==> src/rtl/l1_l2_arbiter_pkg.sv <==
// Shared LC-3b memory-side types: word/line widths and the L1->L2 arbiter state encoding.
package lc3b_types;

    typedef logic [15:0]  lc3b_word;
    typedef logic [127:0] lc3b_cache_line;

    typedef enum logic [1:0] {
        IDLE   = 2'd0,
        BUSY_I = 2'd1,
        BUSY_D = 2'd2,
        DONE   = 2'd3
    } arb_state_e;

    localparam logic GRANT_I = 1'b0;
    localparam logic GRANT_D = 1'b1;

endpackage

==> src/rtl/sat_counter16.sv <==
// 16-bit event counter that sticks at all-ones instead of wrapping.
module sat_counter16
    import lc3b_types::*;
(
    input  logic     clk,
    input  logic     rst_n,
    input  logic     en_i,
    output lc3b_word count_o
);

    lc3b_word count_q;
    lc3b_word count_d;

    always_comb begin
        count_d = count_q;
        if (en_i && (count_q != 16'hFFFF)) begin
            count_d = count_q + 16'd1;
        end
    end

    always_ff @(posedge clk or negedge rst_n) begin
        if (!rst_n) begin
            count_q <= '0;
        end else begin
            count_q <= count_d;
        end
    end

    assign count_o = count_q;

endmodule

==> src/rtl/l1_l2_arbiter.sv <==
// Shares one L2 port between the icache and dcache; ties alternate via last_grant,
// and a one-cycle DONE gap lets the winner retire its request before re-arbitration.
module l1_l2_arbiter
    import lc3b_types::*;
#(
    parameter bit D_FIRST = 1'b1
) (
    input  logic           clk,
    input  logic           rst_n,

    input  lc3b_word       icache_address,
    input  logic           icache_read,
    input  logic           icache_write,
    input  lc3b_cache_line icache_wdata,
    output lc3b_cache_line icache_rdata,
    output logic           icache_mem_resp,

    input  lc3b_word       dcache_address,
    input  logic           dcache_read,
    input  logic           dcache_write,
    input  lc3b_cache_line dcache_wdata,
    output lc3b_cache_line dcache_rdata,
    output logic           dcache_mem_resp,

    input  lc3b_cache_line l2_rdata,
    input  logic           l2_mem_resp,
    output lc3b_word       l2_address,
    output lc3b_cache_line l2_wdata,
    output logic           l2_read,
    output logic           l2_write,

    output lc3b_word       icache_grants,
    output lc3b_word       dcache_grants
);

    arb_state_e state_q, state_d;
    logic       last_grant_q, last_grant_d;
    logic       i_pend, d_pend;
    logic       grant_i, grant_d;

    assign i_pend = icache_read | icache_write;
    assign d_pend = dcache_read | dcache_write;

    assign icache_rdata = l2_rdata;
    assign dcache_rdata = l2_rdata;

    always_comb begin
        state_d         = state_q;
        last_grant_d    = last_grant_q;
        grant_i         = 1'b0;
        grant_d         = 1'b0;
        l2_address      = '0;
        l2_wdata        = '0;
        l2_read         = 1'b0;
        l2_write        = 1'b0;
        icache_mem_resp = 1'b0;
        dcache_mem_resp = 1'b0;

        unique case (state_q)
            IDLE: begin
                // icache wins when alone, or on a tie when dcache was served last
                if (i_pend && (!d_pend || (last_grant_q == GRANT_D))) begin
                    state_d      = BUSY_I;
                    last_grant_d = GRANT_I;
                    grant_i      = 1'b1;
                end else if (d_pend) begin
                    state_d      = BUSY_D;
                    last_grant_d = GRANT_D;
                    grant_d      = 1'b1;
                end
            end
            BUSY_I: begin
                l2_address = icache_address;
                l2_wdata   = icache_wdata;
                l2_write   = icache_write;
                l2_read    = icache_read & ~icache_write;
                if (!i_pend) begin
                    state_d = IDLE;
                end else if (l2_mem_resp) begin
                    icache_mem_resp = 1'b1;
                    state_d         = DONE;
                end
            end
            BUSY_D: begin
                l2_address = dcache_address;
                l2_wdata   = dcache_wdata;
                l2_write   = dcache_write;
                l2_read    = dcache_read & ~dcache_write;
                if (!d_pend) begin
                    state_d = IDLE;
                end else if (l2_mem_resp) begin
                    dcache_mem_resp = 1'b1;
                    state_d         = DONE;
                end
            end
            DONE: begin
                state_d = IDLE;
            end
            default: begin
                state_d = IDLE;
            end
        endcase

        // Outputs drop the instant reset asserts, not just after the state register clears
        if (!rst_n) begin
            l2_read         = 1'b0;
            l2_write        = 1'b0;
            icache_mem_resp = 1'b0;
            dcache_mem_resp = 1'b0;
        end
    end

    always_ff @(posedge clk or negedge rst_n) begin
        if (!rst_n) begin
            state_q      <= IDLE;
            last_grant_q <= ~D_FIRST;
        end else begin
            state_q      <= state_d;
            last_grant_q <= last_grant_d;
        end
    end

    sat_counter16 u_icache_grants (
        .clk     (clk),
        .rst_n   (rst_n),
        .en_i    (grant_i),
        .count_o (icache_grants)
    );

    sat_counter16 u_dcache_grants (
        .clk     (clk),
        .rst_n   (rst_n),
        .en_i    (grant_d),
        .count_o (dcache_grants)
    );

endmodule

==> config.mk <==
export PLATFORM = asap7
export DESIGN_NAME = l1_l2_arbiter
export DESIGN_NICKNAME = d
export VERILOG_FILES = /design/src/rtl/l1_l2_arbiter_pkg.sv /design/src/rtl/sat_counter16.sv /design/src/rtl/l1_l2_arbiter.sv
export SDC_FILE = /design/constraint.sdc
export NUM_CORES = 1
export LEC_CHECK = 0
export ABC_AREA = 1
export BUFFER_PORTS_ARGS = -buffer_cell BUFx2_ASAP7_75t_R
export CAP_MARGIN = 5
export CORE_AREA = 0.8 0.8 28.4 28.6
export CORNER = WC
export DETAILED_ROUTE_END_ITERATION = 8
export DIE_AREA = 0 0 29.2 29.4
export PLACE_DENSITY = 0.42
export SLEW_MARGIN = 25
export SYNTH_ARGS = -nofsm -noshare
export SYNTH_HDL_FRONTEND = slang
export SYNTH_SLANG_ARGS = --single-unit
==> constraint.sdc <==
# times in ps, capacitances in fF
create_clock -name clk -period 540 [get_ports clk]
set_input_delay 108 -clock clk [delete_from_list [all_inputs] [get_ports clk]]
set_output_delay 108 -clock clk [all_outputs]
set_load 1 [all_outputs]
[After elaboration in Yosys (flattened, before gate mapping)]
Cells that the tools add are included.
Cells by class
  $add $sub $neg: 2
  equal/unequal tests: 6
  multiplexer cells: 26
  bitwise operators: 6
  reduce and logical (&&, ||, !) cells: 8
Operators with widths (number)
  128-bit case mux with 2 select lines: 1
  16-bit by 1-bit adder with 16-bit output, second input constant: 2
  16-bit inequality test, second input constant: 2
  16-bit case mux with 2 select lines: 1
  1-bit two-way mux: 16
  2-bit two-way mux: 5
  2-bit case mux with 4 select lines: 1
  2-bit == test, second input constant: 2
  1-bit case mux with 2 select lines: 2
  1-bit logical AND: 3
  3-bit inequality test, second input constant: 1
  1-bit AND: 2
  2-bit by 1-bit == test with 1-bit output, second input constant: 1
  2-bit zero test: 1
  1-bit inverter: 2
  1-bit OR: 2
  2-bit AND reduction: 1
  2-bit nonzero test: 1
  1-bit zero test: 1
  1-bit logical OR: 1
Word-level totals
  register bits after elaboration: 35
  input bits: 423
  output and inout port bits: 436
  word-level logic and storage cells: 52

[Logic depth before layout (Yosys ltp)]
Gate-level depths: netlist of run 1.
  depth in word-level cells: 7
  depth in mapped cells: 8
  gate-level depth less buffers: 7

[Modules after synthesis]
A second synthesis of run 1 with hierarchy kept.
Unflattened totals
  cell total of the unflattened synthesis: 712
  area, all modules: 79.592 sq um
By module, submodules not included
  l1_l2_arbiter: instances 1, cells each 470, area an instance 46.554 sq um, sequential area each 1.137 sq um
  sat_counter16: instances 2, cells each 121, area an instance 16.519 sq um, sequential area each 6.065 sq um

[Least setup slack after synthesis of run 1]
OpenSTA, ideal clock, no wires.
  path kind: reg-to-output
  from: register state_q[1]
  to: output port l2_address[10]
  data arrival time: 299.4 ps
  required time: 432.0 ps
  slack: 132.6 ps
  stages on the path, launching flop included: 6
  buffers on the path: 2
  cell sequence: DFFASRHQNx1 > NAND2x1 > INVx1 > BUFx2 > BUFx2 > AO22x1
Between the ends
  word-level cells in the longest chain between the ends: 2
  elaborated cells between the ends (all ways): 3
  classes of those cells: eq/ne (2); mux (1)
RTL lines
  from (decl): RTL line l1_l2_arbiter.sv:36  | arb_state_e state_q, state_d;
  from (signal assigned): RTL line l1_l2_arbiter.sv:118  | state_q <= state_d;
  2-bit == test or 2-bit by 1-bit == test with 1-bit output (tied branches): RTL line l1_l2_arbiter.sv:59  | unique case (state_q)
  16-bit case mux with 2 select lines *: RTL line l1_l2_arbiter.sv:59
  to (decl): RTL line l1_l2_arbiter.sv:27  | output lc3b_word l2_address,
Mark *: on every way between the ends. The rest lies on a longest branch, timed or not.

[Worst setup path after layout of run 1]
  from: register state_q[1]
  to: output port l2_wdata[2]
Between the ends
  word-level cells in the longest chain between the ends: 2
  elaborated cells between the ends (all ways): 3
  classes of those cells: eq/ne (2); mux (1)
RTL lines
  2-bit == test or 2-bit by 1-bit == test with 1-bit output (tied branches): RTL line l1_l2_arbiter.sv:59
  128-bit case mux with 2 select lines *: RTL line l1_l2_arbiter.sv:59
  to (decl): RTL line l1_l2_arbiter.sv:28  | output lc3b_cache_line l2_wdata,
Marks and branches as above.

==> results.txt, run 1 <==
----------------------------------------------------
[Timing]
  Final worst path period share ... 0.990
  Hold violation count in the final report ... 0
  Final count of negative-setup-slack endpoints ... 0
  Worst slew pin tran ... 131 ps
  Peak clock frequency supported by timing ... 1.87 GHz
  Worst clock skew on the final layout ... 2.92 ps
  Unrepaired setup endpoints after global routing ... true
  Tmin final ... 534 ps
  Worst relative slew slack ... 0.589
  Max Transition Viols Final ... 0
  Worst setup slack after layout ... 5.57 ps

[Critical path]
  Required time of the critical path ... 432 ps
  Sort of element at the end of the critical path ... primary output
  Critical setup path kind ... reg2out
  Nature of the critical path startpoint ... flop
  Data arrival at the endpoint of the critical path ... 426 ps
  Highest net fanout along the worst path ... 39

[Clocking]
  Clk sink count ... 35
  Post-cts hold buffer count ... 0
  Worst-Skew Late Latency ... 69 ps
  Clock tree from TritonCTS ... done
  Clk buf depth ... 2
  Worst-path clk slew ... 23 ps
  CTS H-Tree Depth ... 2
  CTS Root Buffer Type ... BUFx8
  Num CTS Buffers ... 5

[Placement]
  Port-buffer cells ... 474
  Final weighted congestion of routability-driven global placement ... 0.663
  DP Wirelength ... 4.82 mm
  Worst Setup Slack post-DPL ... 5.03 ps
  Dpl cell area ... 102 um^2

[Route]
  Initial DRT Pass Iterations ... 4
  Avg Vias per Cell ... 6.62
  First DRT Iteration DRCs ... 66
  Final routed DRC violation total ... 0
  Final routed wirelength across all metal layers ... 5.51 mm
  Routed via count ... 8155
  Antenna viol nets, final ... 0
  Drt wl/cell ... 4.48 um

[Floorplan]
  Top-level port count ... 859
  Chip width ... 29.2 um
  Die Y-Extent ... 29.4 um
  Total die area ... 858 um^2
  Site row count ... 102
  Core Region ... 758 um^2
  Effective utilization at floorplan ... 0.103

[Final layout]
  Number of nets in the layout ... 1398
  Layout Area Growth over Synthesis ... 35.5%
  Fill cell instance count of the final layout ... 3196
  Combined flip-flop and latch cell area ... 13.3 um^2
  Final instance area ... 106 um^2
  Footprint of the multi-input gates ... 41.7 um^2
  Antenna Cells ... 0
  Fraction of final layout cells sized beyond drive strength 1 ... 0.611
  Layout Utilization ... 0.140

[Synth]
  Proportion of synthesized flip-flops having asynchronous set or reset ... 1.00
  Yosys synthesis warning count ... 1
  Sequential share of the synthesized area ... 0.169
  Synthesized area ... 78.3 um^2
  Most numerous cell in the Yosys netlist ... BUFx2
  Number of distinct library cells after synthesis ... 25
  Synthesized flop and latch total ... 35
  Number of instances in the synthesized netlist ... 724
  Syn_area_per_cell ... 0.108 um^2
  Proportion of netlist area held by the largest area contributor ... 0.268
  Library cell occupying the most area in the post-synthesis netlist ... BUFx2
  List of most frequent post-synthesis cells ... BUFx2, AO22x1, NAND2x1
  Synth Flop Type ... DFFASRHQNx1
  Cell types occupying the most area after synthesis ... BUFx2, AO22x1, DFFASRHQNx1

[Power and ir drop]
  Lkg Pwr ... 1210 nW
  Pwr/cell area ... 7280 nW/um^2
  Worst ir drop on vdd ... 1.43 mV

[Global route]
  Maximum number of pins on one net before global-route repair ... 64
  First-pass GRT wire length ... 6.69 mm
  Via count of the first global-routing pass ... 7424
  Overall global routing resource usage ... 0.0717
  Overall overflow remaining after global route ... 0

[Run]
  Number of max-cap violations ... 0

[Worst hold path]
  Type of the worst min-delay path ... in2async

[Status]
  Run status ... finished clean

----------------------------------------------------
-- placed cells by master, fill, tap and decap left out, types with 10 or more instances in the layout --
cell / instances
TIEHIx1: 35
NAND2x1: 53
INVx1: 40
BUFx2: 476
OAI21x1: 24
AO22x2: 25
AO22x1: 120
NOR2x1: 45
DFFASRHQNx1: 35
BUFx6f: 10
XOR2x2: 23
-- sequential cells by signal, summed over array words and instances (netlist names) --
register and count:
u_icache_grants.count_o 16, last_grant_q 1, state_q 2, u_dcache_grants.count_o 16
-- routing by layer --
metal	wire length, um	track usage	vias up
M4	1170	0.0790	499
M1	-	-	2649
M2	1950	0.141	3969
M7	0	0	-
M3	1760	0.0984	825
M6	172	0.0213	6
M5	471	0.0320	207
-- where the power goes --
part	switching (W)	leakage (nW)	internal, W
Clock	0.0000227	24.0	0.0000357
Sequential	0.0000257	80.0	0.0000781
Combinational	0.000309	1100	0.000301
Total	0.000357	1210	0.000415
-- kinds of logic after synthesis --
| group | after synthesis | share of synthesized area |
|---|---|---|
| AOI/OAI and AO/OA | 187 | 0.305 |
| and+or+nand+nor | 139 | 0.174 |
| buffers and inverters | 339 | 0.304 |
| other | 1 | 0.000558 |
| DFF | 35 | 0.169 |
| xor gates and xnor gates | 23 | 0.0471 |
-- through the flow --
stage          instances  TNS, ps  hold WS, ps  total power, W
2_1_floorplan        758        0         79.8        0.000439
3_3_place_gp        1212        0         90.8        0.000676
3_5_place_dp        1212        0         90.9        0.000677
4_1_cts             1225        0         37.9        0.000753
5_1_grt             1232     -461         36.8        0.000826
6_report            1232        0         39.7        0.000773
-- path summary, 6_finish.rpt --
| check | from | endpoint | slack (ps) | depth (start not counted) |
|---|---|---|---|---|
| worst max-delay path | state_q[1] | l2_wdata[2] | 6 | 6 |
| worst min-delay path | rst_n | u_icache_grants.count_o[1] | 40 | 1 |
| worst max register to register | state_q[1] | u_dcache_grants.count_o[7] | 50 | 9 |
| worst min register to register | u_dcache_grants.count_o[15] | u_dcache_grants.count_o[15] | 90 | 1 |
| max in group asynchronous | rst_n | u_dcache_grants.count_o[14] | 386 | 2 |
| min in group clk | u_dcache_grants.count_o[15] | u_dcache_grants.count_o[15] | 90 | 1 |
-- final cells by class --
class,count,area share
Timing Repair Buffer,501,0.364
Tap cell,256,0.0703
Sequential cell,35,0.125
Clock buffer,8,0.0122
Multi-Input combinational cell,349,0.393
Tie cell,35,0.0144
Timing Repair inverter,1,0.000549
Inverter,47,0.0209
-- worst max-delay path, cell delays in order (launching register included) --
cell         delay [ps]
DFFASRHQNx1         107
BUFx3                44
NAND2x2              27
INVx6                26
BUFx12f              40
AO22x1               58
BUFx2                33
-- what timing repair did --
item,in CTS,in global routing
endpoints found under the setup margin,132,105
pin swaps,1,9
gates cloned,1,3
gates resized for setup,21,53
setup buffers,4,4
Power figures use the tool's default switching activity.
==> run 2: changes to the inputs <==
- CORE_AREA: 0.8 0.8 28.4 28.6 -> 0.8 0.8 28.8 29
- CTS_BUF_LIST: not set -> BUFx4_ASAP7_75t_R
- DIE_AREA: 0 0 29.2 29.4 -> 0 0 29.6 29.8
- clock period: 540 -> 690 ps (I/O delays scaled with it)
==> run 2 against run 1 <==
  * Die area rose by 2.7%
  * Critical endpoint is now l2_wdata[54]
  * Clock-buffer cell count down 3
  * Via count rose by 3.7%
  * Largest power group unchanged
  * Register-to-register slack better by 170 ps
  * Wire length up 29%
  * Sequential share of layout area up 0.54 points
  * Critical path type unchanged
==> results.txt, run 2 (synthesis gave the netlist of run 1 again) <==
----------------------------------------------------
[Status]
  Run status ... finished clean

[Worst hold path]
  Type of the worst min-delay path ... in2async

[Floorplan]
  Total die area ... 882 um^2 (+2.7%)
  Site row count ... 104 (+2.0%)
  Chip width ... 29.6 um (+1.4%)
  Die Y-Extent ... 29.8 um (+1.4%)
  Top-level port count ... 859 (unchanged)
  Effective utilization at floorplan ... 0.0997 (-0.00355)
  Core Region ... 785 um^2 (+3.6%)

[Power and ir drop]
  Fraction of power consumed by sequential logic ... 0.146 (+0.012)
  Combinational Power Share ... 0.805 (+0.015)
  Worst ir drop on vdd ... 0.845 mV (-41%)
  Lkg Pwr ... 1070 nW (-11%)
  Net Switching ... 0.000293 W (-18%)
  Internal power component ... 0.000271 W (-35%)
  Clock network fraction of total power ... 0.049 (-0.027)
  Pwr/cell area ... 5550 nW/um^2 (-24%)
  Share of total power consumed by net switching ... 0.518 (+0.0561)

[Timing]
  Final worst path period share ... 0.949
  Worst hold margin ... 69.9 ps (+30.3 ps)
  Tmin final ... 655 ps
  Worst clock skew on the final layout ... 4.93 ps (+2.01 ps)
  Peak clock frequency supported by timing ... 1.53 GHz
  Max Transition Viols Final ... 0 (unchanged)
  Setup Total Neg Slack ... 0 ps (unchanged)
  Worst setup slack after layout ... 35.2 ps (+29.6 ps)
  Worst slew pin tran ... 214 ps (+82.9 ps)
  Hold violation count in the final report ... 0 (unchanged)
  Final count of negative-setup-slack endpoints ... 0 (unchanged)
  Worst relative slew slack ... 0.330 (-0.259)
  Unrepaired setup endpoints after global routing ... false

[Critical path]
  Setup slack of the most critical reg-to-reg path ... 217 ps (+167 ps)
  Sort of element at the end of the critical path ... primary output
  Highest net fanout along the worst path ... 50 (+28%)
  Data arrival at the endpoint of the critical path ... 517 ps (+90 ps)
  Critical setup path kind ... reg2out
  Nature of the critical path startpoint ... flop
  Required time of the critical path ... 552 ps (+120 ps)

[Clocking]
  Worst-path clk slew ... 34 ps (+11 ps)
  Clock tree from TritonCTS ... done
  Clk sink count ... 35 (unchanged)
  CTS Root Buffer Type ... BUFx4
  CTS H-Tree Depth ... 2 (unchanged)
  Clk buf depth ... 2 (unchanged)
  Worst-Skew Late Latency ... 81 ps (+12 ps)
  Num CTS Buffers ... 5 (unchanged)
  Post-CTS setup buffer count ... 0 (-4)

[Global route]
  M2 usage ... 0.208 (+0.0674)
  M4 Use GR ... 0.0921 (+0.0131)
  First-pass GRT wire length ... 8.38 mm (+25%)
  Via count of the first global-routing pass ... 7453 (+0.39%)
  Overall overflow remaining after global route ... 0 (unchanged)
  M3 track demand over resource in global routing ... 0.107 (+0.00904)
  Global-route layer with the greatest usage ... M2
  Overall global routing resource usage ... 0.0911 (+0.0194)
  Maximum number of pins on one net before global-route repair ... 60 (-6.3%)

[Route]
  Initial DRT Pass Iterations ... 3 (-1)
  Final routed DRC violation total ... 0 (unchanged)
  Avg Vias per Cell ... 6.95 (+5.0%)
  Antenna viol nets, final ... 0 (unchanged)
  Routed via count ... 8459 (+3.7%)
  Final routed wirelength across all metal layers ... 7.10 mm (+29%)
  Routed wl M4 ... 1.45 mm (+24%)
  Sum of M3 wire segment lengths after detailed routing ... 1.93 mm (+10%)
  Routed M2 length ... 2.88 mm (+48%)
  Drt wl/cell ... 5.83 um (+30%)
  First DRT Iteration DRCs ... 203 (+210%)

[Final layout]
  Fill cell instance count of the final layout ... 3242 (+1.4%)
  Leading cell type in the layout, fill and taps excluded ... BUFx2
  Number of nets in the layout ... 1379 (-1.4%)
  Fraction of final layout cells sized beyond drive strength 1 ... 0.573 (-0.0374)
  Layout Area Growth over Synthesis ... 30.0%
  Layout Utilization ... 0.130 (-0.0104)
  Antenna Cells ... 0 (unchanged)
  Final standard cell count with taps included and fillers excluded ... 1217 (-1.2%)
  Top library cells by usage in the layout, fill and taps aside ... BUFx2, AO22x1, NAND2x1

[Placement]
  Worst Setup Slack post-DPL ... 104 ps (+99.0 ps)
  Final weighted congestion of routability-driven global placement ... 0.764 (+15%)
  Port-buffer cells ... 474 (unchanged)
  DP Wirelength ... 6.48 mm (+34%)
  # placed instances ... 1210 (-0.17%)

[Run]
  Number of max-cap violations ... 0 (unchanged)

----------------------------------------------------
[run 2: changes by cell type in the layout (fill, tap and decap cells not counted), moves of 2 or more]
cell     change
BUFx3        -9
AO22x1      +25
BUFx16f      -2
AO22x2      -25
BUFx4        +5
BUFx2        +4
BUFx8        -9
BUFx12f      -3
BUFx6f       -8
[run 2: path summary, 6_finish.rpt]
check / start / endpoint / cells past startpoint
min: rst_n / u_dcache_grants.count_o[0] / 1
max reg2reg: u_icache_grants.count_o[6] / u_icache_grants.count_o[10] / 7
min in group clk: u_dcache_grants.count_o[15] / u_dcache_grants.count_o[15] / 1
max in group asynchronous: rst_n / u_dcache_grants.count_o[7] / 2
max: state_q[0] / l2_wdata[54] / 5
min reg2reg: u_dcache_grants.count_o[15] / u_dcache_grants.count_o[15] / 1
[run 2: layout make-up]
cell class | instances | area, um^2 | share of cell area
flip-flops and latches | 35 | 13.3 | 0.130
multi-input cells | 349 | 41.2 | 0.405
clock inverters | 2 | 0.117 | 0.00115
tie cells | 35 | 1.53 | 0.0150
well taps | 261 | 7.61 | 0.0748
inverters | 47 | 2.17 | 0.0213
clock buffers | 5 | 0.510 | 0.00501
repair buffers | 483 | 35.4 | 0.348
[run 2: through the flow]
stage	power, W	instance area (um^2)
after CTS	0.000575	102
final	0.000565	102
after detailed placement	0.000544	101
after floorplan	0.000343	79.8
after global placement	0.000543	101
after global routing	0.000596	102
[run 2: what timing repair did]
item                                    4_1_cts  5_1_grt
endpoints found under the setup margin        0        2
resized for setup                             0        1
hold buffers                                  0        0
[run 2: power groups by stage]
stage                     sequential (W)  combinational (W)  clock (W)
after floorplan                0.0000801           0.000263          0
after global placement         0.0000836           0.000459          0
after detailed placement       0.0000839           0.000460          0
after CTS                      0.0000827           0.000463  0.0000284
after global routing           0.0000839           0.000482  0.0000299
final                          0.0000824           0.000455  0.0000275
[run 2: layer usage]
metal,share of wire,up-vias
M7,0,-
M6,0.028,8
M5,0.089,263
M4,0.20,481
M3,0.27,931
M2,0.41,4166
M1,-,2610
[run 2: worst max-delay path, stage by stage (launching register included)]
cell and delay [ps]:
DFFASRHQNx1 104, INVx1 32, NOR2x1 41, BUFx2 117, AO22x1 88, BUFx2 40
==> run 3: changes to the inputs <==
- CORE_AREA: 0.8 0.8 28.8 29 -> 0.8 0.8 28.4 28.6
- DIE_AREA: 0 0 29.6 29.8 -> 0 0 29.2 29.4
- GPL_ROUTABILITY_DRIVEN: not set -> 0
- PLACE_DENSITY: 0.42 -> not set
- clock period: 690 -> 650 ps (I/O delays scaled with it)
==> run 3 against run 2 <==
  * Clock power up 16%
  * Combinational power up 5.1%
  * Register-to-register slack worse by 41 ps
  * Largest power group unchanged
  * Flip-flop and latch count unchanged
  * Via count up 1.0%
  * Global-route usage up 0.19 points
  * Cell count down 0.33%
  * Largest cell class unchanged
  * Critical path type unchanged
  * Setup slack worse by 12 ps
  * Non-clock buffer count unchanged
==> results.txt, run 3 (synthesis gave the netlist of run 1 again) <==
----------------------------------------------------
[Floorplan]
  Die Y-Extent ... 29.4 um (-1.3%)
  Effective utilization at floorplan ... 0.103 (+0.00355)
  Core Region ... 758 um^2 (-3.4%)
  Total die area ... 858 um^2 (-2.7%)
  Site row count ... 102 (-1.9%)
  Chip width ... 29.2 um (-1.4%)
  Top-level port count ... 859 (unchanged)

[Run]
  Number of max-cap violations ... 0 (unchanged)

[Critical path]
  R2r endpoint ... u_dcache_grants.count_o[9]
  CP max stage delay ... 111 ps (-6 ps)
  Slowest cell on the critical path ... DFFASRHQNx1
  Required time of the critical path ... 520 ps (-32 ps)
  Setup slack of the most critical reg-to-reg path ... 176 ps (-41 ps)
  Endpoint of the most critical setup path ... dcache_mem_resp
  Worst setup path start ... state_q[0]
  Nature of the critical path startpoint ... flop
  Critical path, cell by cell ... INVx1 -> NOR2x1 -> BUFx5 -> OA211x2 -> AND2x2 -> BUFx2
  Worst R2R Start ... u_dcache_grants.count_o[3]
  Sort of element at the end of the critical path ... primary output
  Largest delay share family, worst path ... buffers and inverters
  Data arrival at the endpoint of the critical path ... 497 ps (-20 ps)
  Number of buffers and inverters on the critical path ... 3 (unchanged)
  Highest net fanout along the worst path ... 72 (+44%)
  Worst R2R Path Depth ... 6 (-1)
  Critical setup path kind ... reg2out
  Cell count along the critical path ... 6 (+1)

[Timing]
  Unrepaired setup endpoints after global routing ... false
  Setup Total Neg Slack ... 0 ps (unchanged)
  Worst clock skew on the final layout ... 5.31 ps (+0.385 ps)
  Worst hold margin ... 66.3 ps (-3.67 ps)
  Worst slew pin tran ... 209 ps (-5.47 ps)
  Hold violation count in the final report ... 0 (unchanged)
  Peak clock frequency supported by timing ... 1.60 GHz
  Final count of negative-setup-slack endpoints ... 0 (unchanged)
  Worst relative slew slack ... 0.347 (+0.0171)
  Max Transition Viols Final ... 0 (unchanged)
  Final worst path period share ... 0.964
  Tmin final ... 627 ps

[Clocking]
  Clk sink count ... 35 (unchanged)
  CTS Root Buffer Type ... BUFx4
  Worst-Skew Late Latency ... 81 ps (about the same)
  Worst-path clk slew ... 33 ps (about the same)
  Num CTS Buffers ... 5 (unchanged)
  Clock tree from TritonCTS ... done
  Clk buf depth ... 2 (unchanged)
  CTS H-Tree Depth ... 2 (unchanged)

[Worst hold path]
  Type of the worst min-delay path ... in2async

[Route]
  First DRT Iteration DRCs ... 176 (-13%)
  Antenna viol nets, final ... 0 (unchanged)
  Avg Vias per Cell ... 7.04 (+1.3%)
  Final routed wirelength across all metal layers ... 7.01 mm (-1.3%)
  Routed via count ... 8544 (+1.0%)
  Initial DRT Pass Iterations ... 4 (+1)
  Final routed DRC violation total ... 0 (unchanged)
  Drt wl/cell ... 5.78 um (-0.94%)

[Global route]
  Maximum number of pins on one net before global-route repair ... 76 (+27%)
  Overall overflow remaining after global route ... 0 (unchanged)
  Overall global routing resource usage ... 0.0930 (+0.00186)
  First-pass GRT wire length ... 8.34 mm (-0.37%)
  Via count of the first global-routing pass ... 7617 (+2.2%)

[Status]
  Run status ... finished clean

[Power and ir drop]
  Worst ir drop on vdd ... 1.47 mV (+74%)
  Pwr/cell area ... 5850 nW/um^2 (+5.4%)
  Lkg Pwr ... 1090 nW (+1.5%)

[Final layout]
  Antenna Cells ... 0 (unchanged)
  Top library cells by usage in the layout, fill and taps aside ... BUFx2, AO22x1, NAND2x1
  Layout Area Growth over Synthesis ... 30.5%
  Number of nets in the layout ... 1379 (unchanged)
  Fraction of final layout cells sized beyond drive strength 1 ... 0.574 (about the same)
  Leading cell type in the layout, fill and taps excluded ... BUFx2

[Placement]
  Port-buffer cells ... 474 (unchanged)
  DP Wirelength ... 6.30 mm (-2.8%)

----------------------------------------------------
==> run 3: cell types whose count changed in the layout (fill, tap and decap cells not counted), sizes merged <==
cell / change
BUF: +1
==> run 3: timing repair <==
action | 4_1_cts | 5_1_grt
hold buffers | 0 | 0
hold endpoints to repair | 0 | 0
endpoints found under the setup margin | 0 | 18
setup buffers | 0 | 2
resized for setup | 0 | 2
==> run 3: cell type report <==
type	instances	area, um^2
Clock buffer	6	0.612
Inverter	47	2.17
Fill cell	3200	656
Sequential cell	35	13.3
Multi-Input combinational cell	349	41.2
Timing Repair Buffer	483	35.8
Tie cell	35	1.53
Tap cell	256	7.46
Clock inverter	2	0.146
==> run 3: metrics by stage <==
stage	utilization	power (W)	cell area, um^2	instances	setup slack, ps
finish	0.135	0.000597	102	1213	23.3
global route	0.135	0.000630	102	1213	4.33
CTS	0.134	0.000604	102	1210	12.0
detailed placement	0.133	0.000569	101	1202	105
global placement	0.133	0.000570	101	1202	97.0
floorplan	-	0.000365	79.8	758	221
==> run 3: where the power goes <==
| part | switching [W] | leakage [nW] | total, W | internal, W |
|---|---|---|---|---|
| sequential | 0.0000228 | 80.0 | 0.0000875 | 0.0000646 |
| combinational | 0.000261 | 999 | 0.000478 | 0.000216 |
| clock | 0.0000178 | 12.0 | 0.0000318 | 0.0000139 |
==> run 3: worst min path at each step <==
stage | cells after the start | to | slack [ps] | start
floorplan | 1 | u_dcache_grants.count_o[15] | 86 | u_dcache_grants.count_o[15]
finish | 1 | u_dcache_grants.count_o[5] | 66 | rst_n
global placement | 1 | u_dcache_grants.count_o[2] | 91 | u_dcache_grants.count_o[2]
global route | 1 | u_dcache_grants.count_o[5] | 65 | rst_n
CTS | 1 | u_dcache_grants.count_o[3] | 64 | rst_n
detailed placement | 1 | u_dcache_grants.count_o[2] | 91 | u_dcache_grants.count_o[2]
==> run 3: metal layers <==
layer  GRT usage  wire, um  vias up
M4        0.0737      1110      459
M5        0.0306       472      243
M2         0.212      2920     4400
M3         0.133      2280      817
M7             0         1        -
M1             -         -     2611
M6        0.0303       224       14
